<file path="config.mk">
export PLATFORM = ihp-sg13g2
export DESIGN_NAME = uart_rx
export DESIGN_NICKNAME = d
export VERILOG_FILES = /design/src/rtl/uart_pkg.sv /design/src/rtl/uart_baud_tick.sv /design/src/rtl/uart_rx.sv
export SDC_FILE = /design/constraint.sdc
export NUM_CORES = 1
export LEC_CHECK = 0
export BUFFER_PORTS_ARGS = -buffer_cell sg13g2_buf_2
export CORE_UTILIZATION = 57
export DETAILED_ROUTE_END_ITERATION = 8
export GPL_TIMING_DRIVEN = 0
export PLACE_DENSITY = 0.82
export SLEW_MARGIN = 20
export SYNTH_ARGS = -nofsm -noshare
export SYNTH_HDL_FRONTEND = slang
export SYNTH_SLANG_ARGS = --single-unit
</file>
<file path="constraint.sdc">
create_clock -name clk24m -period 1.4 [get_ports clk24m]
set_input_delay 0.28 -clock clk24m [delete_from_list [all_inputs] [get_ports clk24m]]
set_output_delay 0.28 -clock clk24m [all_outputs]
set_load 0.01 [all_outputs]
</file>
<file path="src/rtl/uart_pkg.sv">
// uart_pkg: constants, state encoding and helpers shared by uart_rx and uart_tx.
package uart_pkg;

    localparam int SYS_FRE = 24000000;
    localparam int BPS     = 115200;
    localparam int DIV_CLK = (SYS_FRE / BPS) >> 4;

    typedef enum logic [2:0] {
        IDLE   = 3'd0,
        START  = 3'd1,
        DATA   = 3'd2,
        PARITY = 3'd3,
        STOP   = 3'd4
    } uart_state_t;

    // Bit-index encoding reported on no_bit_rx (and the matching uart_tx debug port)
    localparam logic [3:0] START_BIT  = 4'd1;
    localparam logic [3:0] DATA_FIRST = 4'd2;
    localparam logic [3:0] DATA_LAST  = 4'd9;
    localparam logic [3:0] PARITY_BIT = 4'd10;
    localparam logic [3:0] STOP_BIT   = 4'd11;

    // 2-of-3 vote used by the optional majority sampler
    function automatic logic maj3(input logic a, input logic b, input logic c);
        return (a & b) | (a & c) | (b & c);
    endfunction

endpackage

</file>
<file path="src/rtl/uart_baud_tick.sv">
// uart_baud_tick: free-running divide-by-DIV counter producing a one-clock tick
// at terminal count. The synchronous clear lets the receiver re-phase the
// counter onto a detected start edge.
module uart_baud_tick
    import uart_pkg::*;
#(
    parameter int DIV = DIV_CLK
) (
    input  logic clk24m,
    input  logic rst,
    input  logic clr,
    output logic tick
);

    localparam int W = (DIV > 1) ? $clog2(DIV) : 1;
    localparam logic [W-1:0] TC = W'(DIV - 1);

    logic [W-1:0] cnt_tick;

    assign tick = (cnt_tick == TC);

    // Count 0..DIV-1, wrapping at terminal count or on clear
    always_ff @(posedge clk24m) begin
        if (rst || clr || tick) begin
            cnt_tick <= '0;
        end else begin
            cnt_tick <= cnt_tick + W'(1);
        end
    end

endmodule

</file>
<file path="src/rtl/uart_rx.sv">
// uart_rx: 16x oversampled UART receiver, 8 data bits LSB first, even parity,
// one stop bit. Host reads through a holding register with rdrf/pe/fe/oe flags
// cleared by a falling edge on rdn.
// Build option: UART_RX_MAJORITY_EN selects a 2-of-3 vote over oversample
// phases 6/7/8 (decision at phase 8) instead of a single sample at phase 7.
//
// state  | meaning
// -------+-----------------------------------------------------------------
// IDLE   | line idle, waiting for a falling edge on the synchronized input
// START  | validating the start bit at mid-bit; a high sample is a false start
// DATA   | shifting in 8 data bits, LSB first, accumulating parity
// PARITY | folding the parity bit into the running parity
// STOP   | sampling the stop bit; the frame completes at mid-stop
module uart_rx
    import uart_pkg::*;
(
    input  logic       clk24m,
    input  logic       rst,
    input  logic       rxd,
    input  logic       rdn,
    output logic [7:0] dat_out,
    output logic       rdrf,
    output logic       pe,
    output logic       fe,
    output logic       oe,
    output logic       busy,
    output logic [3:0] no_bit_rx
);

`ifdef UART_RX_MAJORITY_EN
    localparam logic [3:0] SAMPLE_PHASE = 4'd8;
`else
    localparam logic [3:0] SAMPLE_PHASE = 4'd7;
`endif

    logic        rx_s1;
    logic        rxs;
    logic        rxs_d;
    logic        rdn_r;
    logic        rdn_d;
    logic        rx_fall;
    logic        rd_edge;
    logic        start_det;

    logic        tick;
    logic [3:0]  cnt16;
    logic        samp_pt;
    logic        bit_end;
    logic        samp;

    uart_state_t state;
    uart_state_t state_nxt;

    logic        shift_en;
    logic        par_en;
    logic        bit_adv;
    logic        complete;

    logic [7:0]  rsr;
    logic        par;

    // Two-flop synchronizer on rxd plus registered rdn, both idling high
    always_ff @(posedge clk24m) begin
        if (rst) begin
            rx_s1 <= 1'b1;
            rxs   <= 1'b1;
            rxs_d <= 1'b1;
            rdn_r <= 1'b1;
            rdn_d <= 1'b1;
        end else begin
            rx_s1 <= rxd;
            rxs   <= rx_s1;
            rxs_d <= rxs;
            rdn_r <= rdn;
            rdn_d <= rdn_r;
        end
    end

    assign rx_fall   = rxs_d & ~rxs;
    assign rd_edge   = rdn_d & ~rdn_r;
    assign start_det = (state == IDLE) && rx_fall;

    uart_baud_tick #(
        .DIV (DIV_CLK)
    ) u_baud_tick (
        .clk24m (clk24m),
        .rst    (rst),
        .clr    (start_det),
        .tick   (tick)
    );

    // Oversample phase within the current bit, re-aligned on each start edge
    always_ff @(posedge clk24m) begin
        if (rst || start_det) begin
            cnt16 <= 4'd0;
        end else if (tick) begin
            cnt16 <= cnt16 + 4'd1;
        end
    end

    assign samp_pt = tick && (cnt16 == SAMPLE_PHASE);
    assign bit_end = tick && (cnt16 == 4'd15);

`ifdef UART_RX_MAJORITY_EN
    logic vote6;
    logic vote7;

    // Capture the early votes; the third vote is the live input at phase 8
    always_ff @(posedge clk24m) begin
        if (rst) begin
            vote6 <= 1'b1;
            vote7 <= 1'b1;
        end else if (tick) begin
            if (cnt16 == 4'd6) vote6 <= rxs;
            if (cnt16 == 4'd7) vote7 <= rxs;
        end
    end

    assign samp = maj3(vote6, vote7, rxs);
`else
    assign samp = rxs;
`endif

    // State register
    always_ff @(posedge clk24m) begin
        if (rst) begin
            state <= IDLE;
        end else begin
            state <= state_nxt;
        end
    end

    // Next-state decode
    always_comb begin
        state_nxt = state;
        case (state)
            IDLE: begin
                if (rx_fall) state_nxt = START;
            end
            START: begin
                if (samp_pt && samp) begin
                    state_nxt = IDLE;
                end else if (bit_end) begin
                    state_nxt = DATA;
                end
            end
            DATA: begin
                if (bit_end && (no_bit_rx == DATA_LAST)) state_nxt = PARITY;
            end
            PARITY: begin
                if (bit_end) state_nxt = STOP;
            end
            STOP: begin
                if (samp_pt) state_nxt = IDLE;
            end
            default: state_nxt = IDLE;
        endcase
    end

    // Per-state datapath strobes
    always_comb begin
        shift_en = 1'b0;
        par_en   = 1'b0;
        bit_adv  = 1'b0;
        complete = 1'b0;
        case (state)
            START: begin
                bit_adv = bit_end;
            end
            DATA: begin
                shift_en = samp_pt;
                bit_adv  = bit_end;
            end
            PARITY: begin
                par_en  = samp_pt;
                bit_adv = bit_end;
            end
            STOP: begin
                complete = samp_pt;
            end
            default: begin
                shift_en = 1'b0;
            end
        endcase
    end

    // Bit index, shift register, running parity and busy flag
    always_ff @(posedge clk24m) begin
        if (rst) begin
            no_bit_rx <= 4'd0;
            rsr       <= 8'd0;
            par       <= 1'b0;
            busy      <= 1'b0;
        end else begin
            busy <= (state_nxt != IDLE);
            if (start_det) begin
                no_bit_rx <= START_BIT;
                par       <= 1'b0;
            end else begin
                if (state_nxt == IDLE) begin
                    no_bit_rx <= 4'd0;
                end else if (bit_adv) begin
                    no_bit_rx <= no_bit_rx + 4'd1;
                end
                if (shift_en) begin
                    rsr <= {samp, rsr[7:1]};
                    par <= par ^ samp;
                end else if (par_en) begin
                    par <= par ^ samp;
                end
            end
        end
    end

    // Host holding register; a completing frame takes priority over a read edge
    always_ff @(posedge clk24m) begin
        if (rst) begin
            dat_out <= 8'd0;
            rdrf    <= 1'b0;
            pe      <= 1'b0;
            fe      <= 1'b0;
            oe      <= 1'b0;
        end else if (complete) begin
            dat_out <= rsr;
            rdrf    <= 1'b1;
            pe      <= par;
            fe      <= ~samp;
            oe      <= rdrf & ~rd_edge;
        end else if (rd_edge) begin
            rdrf <= 1'b0;
            pe   <= 1'b0;
            fe   <= 1'b0;
            oe   <= 1'b0;
        end
    end

endmodule
</file>
---- After elaboration in Yosys (flattened, before gate mapping) ----
Index checks and enable logic that the tools add are counted.
Widths: inputs -> output; s select.
storage, ports and cells
  output and inout bits ................... 17
  input port bits ......................... 4
  logic and storage cells ................. 75
  register bits ........................... 42
operators by class
  reduce and logical (&&, ||, !) cells .... 17
  bitwise logic cells ..................... 8
  eq/ne operators ......................... 8
  $add $sub $neg .......................... 3
  muxes and demuxes ....................... 21
operator list
  kind                 number
  $mux 3               6
  $pmux 3 s5           1
  $mux 1               14
  $add 4x1->4 const B  3
  $eq 4x4->1 const B   3
  $eq 3x2->1 const B   2
  $logic_not 3->1      2
  $reduce_bool 3->1    2
  $reduce_or 3->1      2
  $logic_and 1x1->1    5
  $eq 4x3->1 const B   1
  $not 1->1            4
  $reduce_bool 2->1    2
  $and 1x1->1          3
  $eq 3x1->1 const B   1
  $eq 3x3->1 const B   1
  $logic_or 1x1->1     2
  $reduce_and 2->1     1
  $reduce_or 2->1      1
  $xor 1x1->1          1

---- Longest topological paths before layout ----
Gate-level depths: netlist (run 1).
  depth in word-level cells ............... 8
  mapped depth ............................ 6
  mapped depth without buffers ............ 5

---- Hierarchy ----
A second synthesis (run 1) with hierarchy kept.
unflattened totals
  cells, all modules ...................... 200
  area total of the unflattened synthesis .. 3516.3 um^2
by module, submodules not included
  module          cells each  area each (um^2)  sequential area each (um^2)  times used
  uart_rx         177         3129.8            1861.6                       1
  uart_baud_tick  23          386.5             196.0                        1

---- Worst setup path after synthesis (run 1) ----
No wires, ideal clock.
  path type ............................... register to register
  from .................................... reg u_baud_tick.cnt_tick[1]
  to ...................................... reg oe
  arrival ................................. 1.080 ns
  stages on the path, launching flop included .. 7
  clock period less this slack ............ 1.197 ns
  path buffers ............................ 1
  required time ........................... 1.283 ns
  setup slack ............................. 0.203 ns
  library setup time ...................... 0.117 ns
  path through ............................ dfrbpq_1 > nand2b_2 > nor4_2 > nor2b_2 > buf_8 > mux2_1 > and2_1
on the way
  cells in the longest elaborated chain, start to end .. 4
  elaborated cells on any way between the ends .. 5
  those cells by class .................... 1 x eq/ne; 2 x mux; 2 x reduce/logical
RTL lines
  what                                         RTL line              source
  start, declared                              uart_baud_tick.sv:18  logic [W-1:0] cnt_tick;
  start signal, assigned                       uart_baud_tick.sv:27  cnt_tick <= cnt_tick + W'(1);
  $eq 4x4->1 (*)                               uart_baud_tick.sv:20  assign tick = (cnt_tick == TC);
  $logic_and 1x1->1 (*)                        uart_rx.sv:101        assign samp_pt = tick && (cnt16 == SAMPLE_PHASE);
  $mux 1 (*)                                   uart_rx.sv:166        case (state)
  $mux 1 or $reduce_bool 2->1 (tied branches)  --
  end signal, assigned                         uart_rx.sv:228        oe <= rdrf & ~rd_edge;
  end, declared                                uart_rx.sv:25         output logic oe,
Mark *: on every way between the ends. The rest lies on a longest branch, timed or not.
A chain may end at the register's enable or synchronous reset.

---- Worst setup path in the final report (run 1) ----
  from .................................... reg u_baud_tick.cnt_tick[1]
  to ...................................... reg no_bit_rx[0]
on the way
  cells in the longest elaborated chain, start to end .. 8
  elaborated cells on any way between the ends .. 16
  those cells by class .................... 1 x eq/ne; 9 x mux; 6 x reduce/logical
RTL lines
  what                                         RTL line                        source
  $eq 4x4->1 (*)                               uart_baud_tick.sv:20
  $logic_and 1x1->1, on equally long branches  uart_rx.sv:102, uart_rx.sv:101
  $mux 3 (tied with other cells)               uart_rx.sv:143                  end else if (bit_end) begin
  $mux 3, on equally long branches             uart_rx.sv:141, uart_rx.sv:148
  $pmux 3 s5                                   uart_rx.sv:136                  case (state)
  $logic_not 3->1                              uart_rx.sv:200                  if (state_nxt == IDLE) begin
  $mux 1                                       uart_rx.sv:200
  $mux 1                                       uart_rx.sv:196                  if (start_det) begin
  end signal, assigned                         uart_rx.sv:203                  no_bit_rx <= no_bit_rx + 4'd1;
  end, declared                                uart_rx.sv:27                   output logic [3:0] no_bit_rx
Marks and branches as above.

==> key figures, run 1 <==
Status
  – Status: completed

Power and ir drop
  – VDD IR-drop max: 6.25 mV
  – PD cells: 514 mW/mm²
  – Leak Pwr: 117 nW
  – Total power draw: 0.00223 W

Die
  – IO Pins: 21
  – Die Wd: 113 µm
  – Initial Utilization: 0.596
  – TAP cells: 0
  – Die ar.: 0.0129 mm²
  – Num rows: 20
  – Core area: 0.00588 mm²
  – Height of the die: 113 µm

CTS
  – Hold Buf Count CTS: 0
  – Clock-pin slew on the worst setup and hold paths: 0.05 ns
  – H-tree depth: 3
  – CTS tree: done
  – CTS Buf Count: 9
  – Clock latency on the worst-skew pair: 0.22 ns
  – Clk buf depth: 2
  – Sink Count: 42
  – CTS root buffer: buf_4

Synth
  – Yosys cell types: 28
  – Ys Warns: 1
  – Synth Instances: 190
  – Post-Syn Area: 0.00350 mm²
  – Synth area leaders: dfrbpq_1 59%, nand2_1 5.8%, mux2_1 4.1%
  – Seq/Total Area, Yosys: 0.587
  – Avg Inst Size Synth: 18.4 µm²
  – Synth area leader: dfrbpq_1
  – Most frequent cell after synthesis: dfrbpq_1
  – Commonest cells in the netlist: 42 x dfrbpq_1, 28 x nand2_1, 17 x nor2_1
  – Synth Register Bits: 42
  – Dominant synthesized flop cell: dfrbpq_1
  – Top-area cell type share of the netlist area: 0.587

Worst setup path
  – Worst path cell trace: nand2b_2 -> nor4_2 -> buf_1 -> a21oi_1 -> nor4_1 -> nor3_1
  – Critical Path End Type: flip-flop
  – Worst r2r path cells: 6
  – Required time worst endpoint: 1.50 ns
  – Max incr delay on CP: 0.27 ns
  – CP startpoint: u_baud_tick.cnt_tick[1]
  – Worst path slowest cell: nor4_1
  – Crit path DAT: 1.41 ns
  – Startpoint Class: flip-flop
  – WS Path Type: flip-flop to flip-flop
  – Reg-to-Reg End: no_bit_rx[0]
  – Reg-to-reg critical path startpoint: u_baud_tick.cnt_tick[1]
  – Setup slack, reg-to-reg: 0.08 ns
  – Crit-path max FO: 6

Placed design
  – DP HPWL: 4.08 mm
  – Worst slack, placed: -0.127 ns
  – I/O Buffers: 20
  – Placed Area: 0.00403 mm²
  – RD Place Congestion: 0.453

Layout
  – Area Growth Syn to Fin: 23.5%
  – Final Cell Area: 0.00433 mm²
  – Fin util: 0.736
  – # diodes: 0
  – Final #Nets: 288
  – Share of cells above drive strength 1: 0.142

GRT
  – First-pass GRT wire length: 8.64 mm
  – Tot GR Track Use: 0.0617
  – Largest net degree at the start of global routing: 9
  – GRT overflow: 0
  – Vias in the first global route: 1473
  – Initial antenna violation count: 0

Route
  – Vias/cell: 5.35
  – Final wirelength: 5.52 mm
  – Vias: 1541
  – Starting DRT DRC Count: 68
  – Routed Antenna Nets: 0
  – Post-DR wirelength/cell: 19.2 µm
  – # DRC: 0
  – Detailed Routing Iterations Pass 1: 5

STA
  – Final worst setup slack: 0.0815 ns
  – Worst Hold Margin: 0.221 ns
  – Setup Skew: 0.00766 ns
  – Max transition margin: 0.882
  – Final Hold Vio Count: 0
  – Fin crit period: 1.32 ns
  – Worst slew pin tran: 0.295 ns
  – Pins over their fanout limit: 0
  – Endpoints failing setup: 0
  – Fmax: 758 MHz
  – Final worst path period share: 0.942
  – Slew Limit Fails: 0

Hold path
  – Critical hold path startpoint: rdn
  – Hold path cells: 2
  – Worst hold path type: input port to flip-flop
  – Worst hold endpoint: rdn_r

Flow run
  – Max_cap viols: 0
==> layout make-up <==
type / count / area, µm²
Sequential cell: 42 / 2060
Fill cell: 268 / 1550
Multi-Input combinational cell: 137 / 1370
Timing Repair Buffer: 42 / 352
Tie cell: 42 / 305
Clock buffer: 9 / 131
Buffer: 5 / 52.6
Clock inverter: 6 / 32.7
Inverter: 5 / 27.2
==> worst max-delay path, delay by kind of cell, from the launching register on <==
family / cells / cell delay [ns]
AO/OA/AOI/OAI: 1 / 0.09
buffers and inverters: 1 / 0.16
flip-flops: 1 / 0.22
AND/OR/NAND/NOR: 4 / 0.72
==> stage by stage <==
step                std cells  setup TNS (ns)
floorplan                 231               0
global placement          251               0
detailed placement        257          -0.306
CTS                       273               0
global route              288       -0.000152
finish                    288               0
==> logic make-up after synthesis <==
logic type	Yosys count	share of synthesized area
and+or+nand+nor	94	0.237
DFF	42	0.587
AOI/OAI and AO/OA	25	0.0683
xor gates and xnor gates	10	0.0414
buffers and inverters	10	0.0228
muxes	8	0.0414
other	1	0.00207
==> flip-flops by register name (all words and copies together), names as in the netlist, 3 cells and up <==
name                  cells
cnt16                     4
dat_out                   8
no_bit_rx                 4
rsr                       8
state                     3
u_baud_tick.cnt_tick      4
==> routing by layer <==
| layer | GRT usage | up-vias | wire length [µm] |
|---|---|---|---|
| Metal1 | - | 831 | - |
| Metal2 | 0.157 | 681 | 3040 |
| Metal3 | 0.0969 | 27 | 2380 |
| Metal4 | 0 | 2 | 88 |
| Metal5 | 0 | - | 7 |
==> worst max path at each step <==
stage / endpoint / slack [ns]
after global routing: oe / -0.0002
after detailed placement: oe / -0.13
final: no_bit_rx[0] / 0.08
after CTS: oe / 0.06
after global placement: no_bit_rx[0] / 0.05
after floorplan: oe / 0.20
==> placed cells by master (no fill, tap or decap), types with 10 or more instances in the layout <==
cell type / instances
tiehi: 42
dfrbpq_1: 41
nand2_1: 28
buf_1: 23
buf_2: 22
nor2_1: 17
a21oi_1: 14
inv_1: 11
and2_1: 11
buf_4: 10
==> power by group <==
| group | internal [W] | total (W) | switching (W) |
|---|---|---|---|
| clock network | 0.000249 | 0.000522 | 0.000273 |
| logic | 0.0000232 | 0.0000677 | 0.0000445 |
| registers | 0.00162 | 0.00164 | 0.0000111 |
| total | 0.00190 | 0.00223 | 0.000329 |
==> timing repair <==
action | CTS | global route
setup buffers | 1 | 15
hold endpoints to repair | 0 | 0
gates resized for setup | 1 | 2
setup endpoints to repair | 11 | 17
pin swaps | 1 | 2
(Power assumes the default switching activity.)
==> run 2: changes to the inputs <==
Clock period 1.4 ns to 1.51 ns, I/O delays scaled along.
==> run 2 against run 1 <==
  * Clock power is 7.7% lower
  * Register-to-register slack better by 0.07 ns
  * Die area stayed put
  * Clock skew is 0.0019 ns lower
  * Critical path type unchanged
  * Largest power group unchanged
==> key figures, run 2 (same netlist as run 1, synthesis figures left out) <==
Die
  – Core area: 0.00588 mm²
  – TAP cells: 0
  – Num rows: 20
  – Height of the die: 113 µm
  – Die ar.: 0.0129 mm²
  – IO Pins: 21
  – Die Wd: 113 µm
  – Initial Utilization: 0.596

Power and ir drop
  – Clock power frac: 0.234
  – Combinational power share: 0.029
  – Pint: 0.00176 W
  – PD cells: 490 mW/mm²
  – VDD IR-drop max: 5.81 mV
  – Switching Share: 0.146
  – Leak Pwr: 123 nW
  – Flop pwr share: 0.736
  – Switch Pwr: 0.000301 W

STA
  – Final Hold Vio Count: 0
  – Slew Limit Fails: 0
  – Max transition margin: 0.851
  – Worst Hold Margin: 0.246 ns
  – Setup Skew: 0.00581 ns
  – Final worst setup slack: 0.148 ns
  – Worst slew pin tran: 0.373 ns
  – Pins over their fanout limit: 0
  – Unrepaired setup endpoints after global routing: false
  – Fmax: 734 MHz
  – Final worst path period share: 0.902
  – Fin crit period: 1.36 ns
  – Endpoints failing setup: 0

Layout
  – Most frequent cells in the layout: 42 x dfrbpq_1, 42 x tiehi, 28 x nand2_1
  – Fin util: 0.714
  – Final #Nets: 273
  – Largest regs: dat_out x8, rsr x8
  – Final Instance Count excl. Fillers: 273
  – # diodes: 0
  – Area Growth Syn to Fin: 19.8%
  – Share of cells above drive strength 1: 0.136

Route
  – Wire length on Metal2: 2.93 mm
  – Vias/cell: 5.26
  – WL Metal4: 62 µm
  – Wire length on Metal3: 2.32 mm
  – # DRC: 0
  – Post-DR wirelength/cell: 19.5 µm
  – Final wirelength: 5.32 mm
  – Routed Antenna Nets: 0
  – Detailed Routing Iterations Pass 1: 4
  – Vias: 1436
  – Starting DRT DRC Count: 84

GRT
  – GRT overflow: 0
  – First-pass GRT wire length: 8.64 mm
  – Initial antenna violation count: 0
  – Tot GR Track Use: 0.0617
  – Largest net degree at the start of global routing: 9
  – Vias in the first global route: 1473

Placed design
  – RD Place Congestion: 0.453
  – I/O Buffers: 20
  – Dpl cells: 257
  – Worst slack, placed: -0.0174 ns
  – DP HPWL: 4.08 mm

Worst setup path
  – WS Path Type: flip-flop to flip-flop
  – Worst path cell trace: nand2b_2 -> nor3_1 -> nand4_1 -> xor2_1 -> nor2_1
  – CP top delay family: simple AND/OR/NAND/NOR gates
  – Crit path DAT: 1.46 ns
  – Worst path slowest cell: nor3_1
  – Startpoint Class: flip-flop
  – Worst path buffer plus inverter count: 0
  – Crit-path max FO: 7
  – Required time worst endpoint: 1.60 ns
  – Max incr delay on CP: 0.35 ns
  – Critical Path End Type: flip-flop

CTS
  – Hold Buf Count CTS: 0
  – H-tree depth: 3
  – Sink Count: 42
  – Clock-pin slew on the worst setup and hold paths: 0.04 ns
  – CTS tree: done
  – Clk buf depth: 2
  – CTS root buffer: buf_4
  – Clock latency on the worst-skew pair: 0.22 ns
  – CTS Buf Count: 9

Hold path
  – Worst hold path type: input port to flip-flop

Status
  – Status: completed

Flow run
  – Max_cap viols: 0
run 2: path summary, 6_finish.rpt:
path	startpoint	to	slack, ns	cells after the start
worst min-delay path	rdn	rdn_r	0.25	2
worst min register to register	rx_s1	rxs	0.29	1
worst max-delay path	u_baud_tick.cnt_tick[0]	no_bit_rx[1]	0.15	5
worst max register to register	u_baud_tick.cnt_tick[0]	no_bit_rx[1]	0.15	5
run 2: power by group through the flow:
stage,Clock [W],Sequential (W),Combinational [W]
after global placement,0,0.00153,0.0000539
after CTS,0.000493,0.00151,0.0000585
after detailed placement,0,0.00153,0.0000578
after floorplan,0,0.00153,0.0000413
final,0.000482,0.00152,0.0000602
after global routing,0.000539,0.00151,0.0000700
run 2: metal layers:
layer   up-vias  track usage  share of wire
Metal5        -            0         0.0017
Metal1      802            -              -
Metal4        4            0          0.012
Metal2      614        0.157           0.55
Metal3       16       0.0969           0.44
run 2: final cells by class:
type / count / area (µm²)
Buffer: 5 / 52.6
Multi-Input combinational cell: 137 / 1360
Tie cell: 42 / 305
Fill cell: 279 / 1680
Clock inverter: 6 / 32.7
Inverter: 5 / 27.2
Clock buffer: 9 / 131
Timing Repair Buffer: 27 / 234
Sequential cell: 42 / 2060
run 2: stage by stage:
step / total power [W] / TNS [ns] / instance area [µm²]
after CTS: 0.00207 / 0 / 4200
after detailed placement: 0.00159 / -0.0174 / 4030
final: 0.00206 / 0 / 4200
after floorplan: 0.00157 / 0 / 3800
after global placement: 0.00159 / 0 / 3980
after global routing: 0.00212 / 0 / 4200
run 2: repair_timing:
item / 4_1_cts / 5_1_grt
pin swaps: 1 / 0
gates resized for setup: 0 / 1
setup buffers: 1 / 0
endpoints found under the setup margin: 1 / 1
==> run 3: changes to the inputs <==
Clock period 1.51 ns to 1.54 ns, I/O delays scaled along.
==> run 3 against run 2 <==
  * Utilization hardly changed
  * Sequential cell count is the same
  * Clock skew hardly changed
  * Sequential power about the same
  * Setup slack got worse by 0.037 ns
  * Highest routed layer is now Metal4
==> key figures, run 3 (same netlist as run 1, synthesis figures left out) <==
Die
  – Die Wd: 113 µm
  – Core area: 0.00588 mm²
  – Initial Utilization: 0.596
  – TAP cells: 0
  – Num rows: 20
  – IO Pins: 21
  – Die ar.: 0.0129 mm²
  – Height of the die: 113 µm

CTS
  – Clock latency on the worst-skew pair: 0.22 ns
  – Clk buf depth: 2
  – CTS Buf Count: 9
  – CTS root buffer: buf_4
  – CTS tree: done
  – Sink Count: 42
  – Hold Buf Count CTS: 0
  – H-tree depth: 3
  – Clock-pin slew on the worst setup and hold paths: 0.05 ns
  – CTS resizes: 0

Worst setup path
  – Crit path DAT: 1.54 ns
  – Reg-to-reg critical path startpoint: cnt16[0]
  – Startpoint Class: flip-flop
  – CP startpoint: cnt16[0]
  – Critical Path End Type: flip-flop
  – Required time worst endpoint: 1.65 ns
  – WS Path Type: flip-flop to flip-flop
  – Crit-path max FO: 8

Route
  – # DRC: 0
  – Post-DR wirelength/cell: 19.5 µm
  – Vias/cell: 5.24
  – Detailed Routing Iterations Pass 1: 4
  – Vias: 1431
  – Final wirelength: 5.32 mm
  – Starting DRT DRC Count: 85
  – Routed Antenna Nets: 0

STA
  – Fin crit period: 1.43 ns
  – Setup Skew: 0.00565 ns
  – Pins over their fanout limit: 0
  – Unrepaired setup endpoints after global routing: false
  – Slew Limit Fails: 0
  – Fmax: 700 MHz
  – Worst slew pin tran: 0.374 ns
  – Final worst path period share: 0.928
  – Max transition margin: 0.851
  – Endpoints failing setup: 0
  – Final Hold Vio Count: 0
  – TNS Setup: 0 ns

Power and ir drop
  – Switch Pwr: 0.000295 W
  – PD cells: 481 mW/mm²
  – Combinational power share: 0.029
  – Switching Share: 0.146
  – Flop pwr share: 0.736
  – Pint: 0.00172 W
  – Clock power frac: 0.234
  – Leak Pwr: 123 nW
  – VDD IR-drop max: 5.69 mV

Placed design
  – I/O Buffers: 20
  – RD Place Congestion: 0.453
  – Placed Area: 0.00403 mm²
  – DP HPWL: 4.08 mm
  – Dpl cells: 257

Layout
  – # diodes: 0
  – Share of cells above drive strength 1: 0.132
  – Area Growth Syn to Fin: 19.8%
  – Final Cell Area: 0.00420 mm²
  – Largest regs: dat_out x8, rsr x8
  – # fillers: 280
  – Most frequent cells in the layout: 42 x dfrbpq_1, 42 x tiehi, 28 x nand2_1
  – Final Instance Count excl. Fillers: 273
  – Final #Nets: 273

GRT
  – Tot GR Track Use: 0.0617
  – Initial antenna violation count: 0
  – First-pass GRT wire length: 8.64 mm
  – Vias in the first global route: 1473
  – Largest net degree at the start of global routing: 9
  – GRT overflow: 0

Hold path
  – Worst hold path type: input port to flip-flop
  – Critical hold path startpoint: rdn

Status
  – Status: completed

Flow run
  – Max_cap viols: 0
-- run 3: changes by cell type in the layout (fill, tap and decap cells not counted) --
cell / delta
buf_2: -1
buf_1: +1
-- run 3: metrics by stage --
stage	setup WS, ns	power, W	util	hold WS (ns)
4_1_cts	0.123	0.00203	0.714	0.242
2_1_floorplan	0.343	0.00154	-	0.266
6_report	0.111	0.00202	0.714	0.252
3_3_place_gp	0.192	0.00156	0.677	0.268
5_1_grt	0.0155	0.00208	0.714	0.238
3_5_place_dp	0.0126	0.00156	0.685	0.272
-- run 3: worst paths after layout --
path	end	slack, ns	cells past startpoint
setup / recovery	oe	0.11	7
hold / removal	rdn_r	0.25	2
setup reg to reg	oe	0.11	7
hold reg to reg	rxs	0.29	1
-- run 3: critical path, stage by stage, from the launching register on --
cell	delay, ns
dfrbpq_1	0.24
nand3_1	0.18
nor4_2	0.20
nor2b_2	0.16
buf_8	0.08
buf_1	0.18
mux2_1	0.21
and2_1	0.07
-- run 3: power by group through the flow --
stage | Combinational (W) | Clock [W] | Sequential (W)
finish | 0.0000591 | 0.000473 | 0.00149
global route | 0.0000686 | 0.000528 | 0.00148
CTS | 0.0000573 | 0.000484 | 0.00149
detailed placement | 0.0000567 | 0 | 0.00150
global placement | 0.0000528 | 0 | 0.00150
floorplan | 0.0000405 | 0 | 0.00150
-- run 3: cell type report --
cell class,instances,area (µm²),share of cell area
clock inverters,6,32.7,0.00778
flip-flops and latches,42,2060,0.490
multi-input cells,137,1360,0.324
tie cells,42,305,0.0726
inverters,5,27.2,0.00649
repair buffers,27,232,0.0553
clock buffers,9,131,0.0311
plain buffers,5,52.6,0.0125
-- run 3: timing repair --
item,4_1_cts,5_1_grt
setup buffers,1,0
endpoints found under the setup margin,1,0
endpoints found under the hold margin,0,0
-- run 3: layer usage --
layer,track usage,wire length [µm],vias up
Metal5,0,0,-
Metal4,0,57,0
Metal1,-,-,802
Metal2,0.157,2950,613
Metal3,0.0969,2310,16
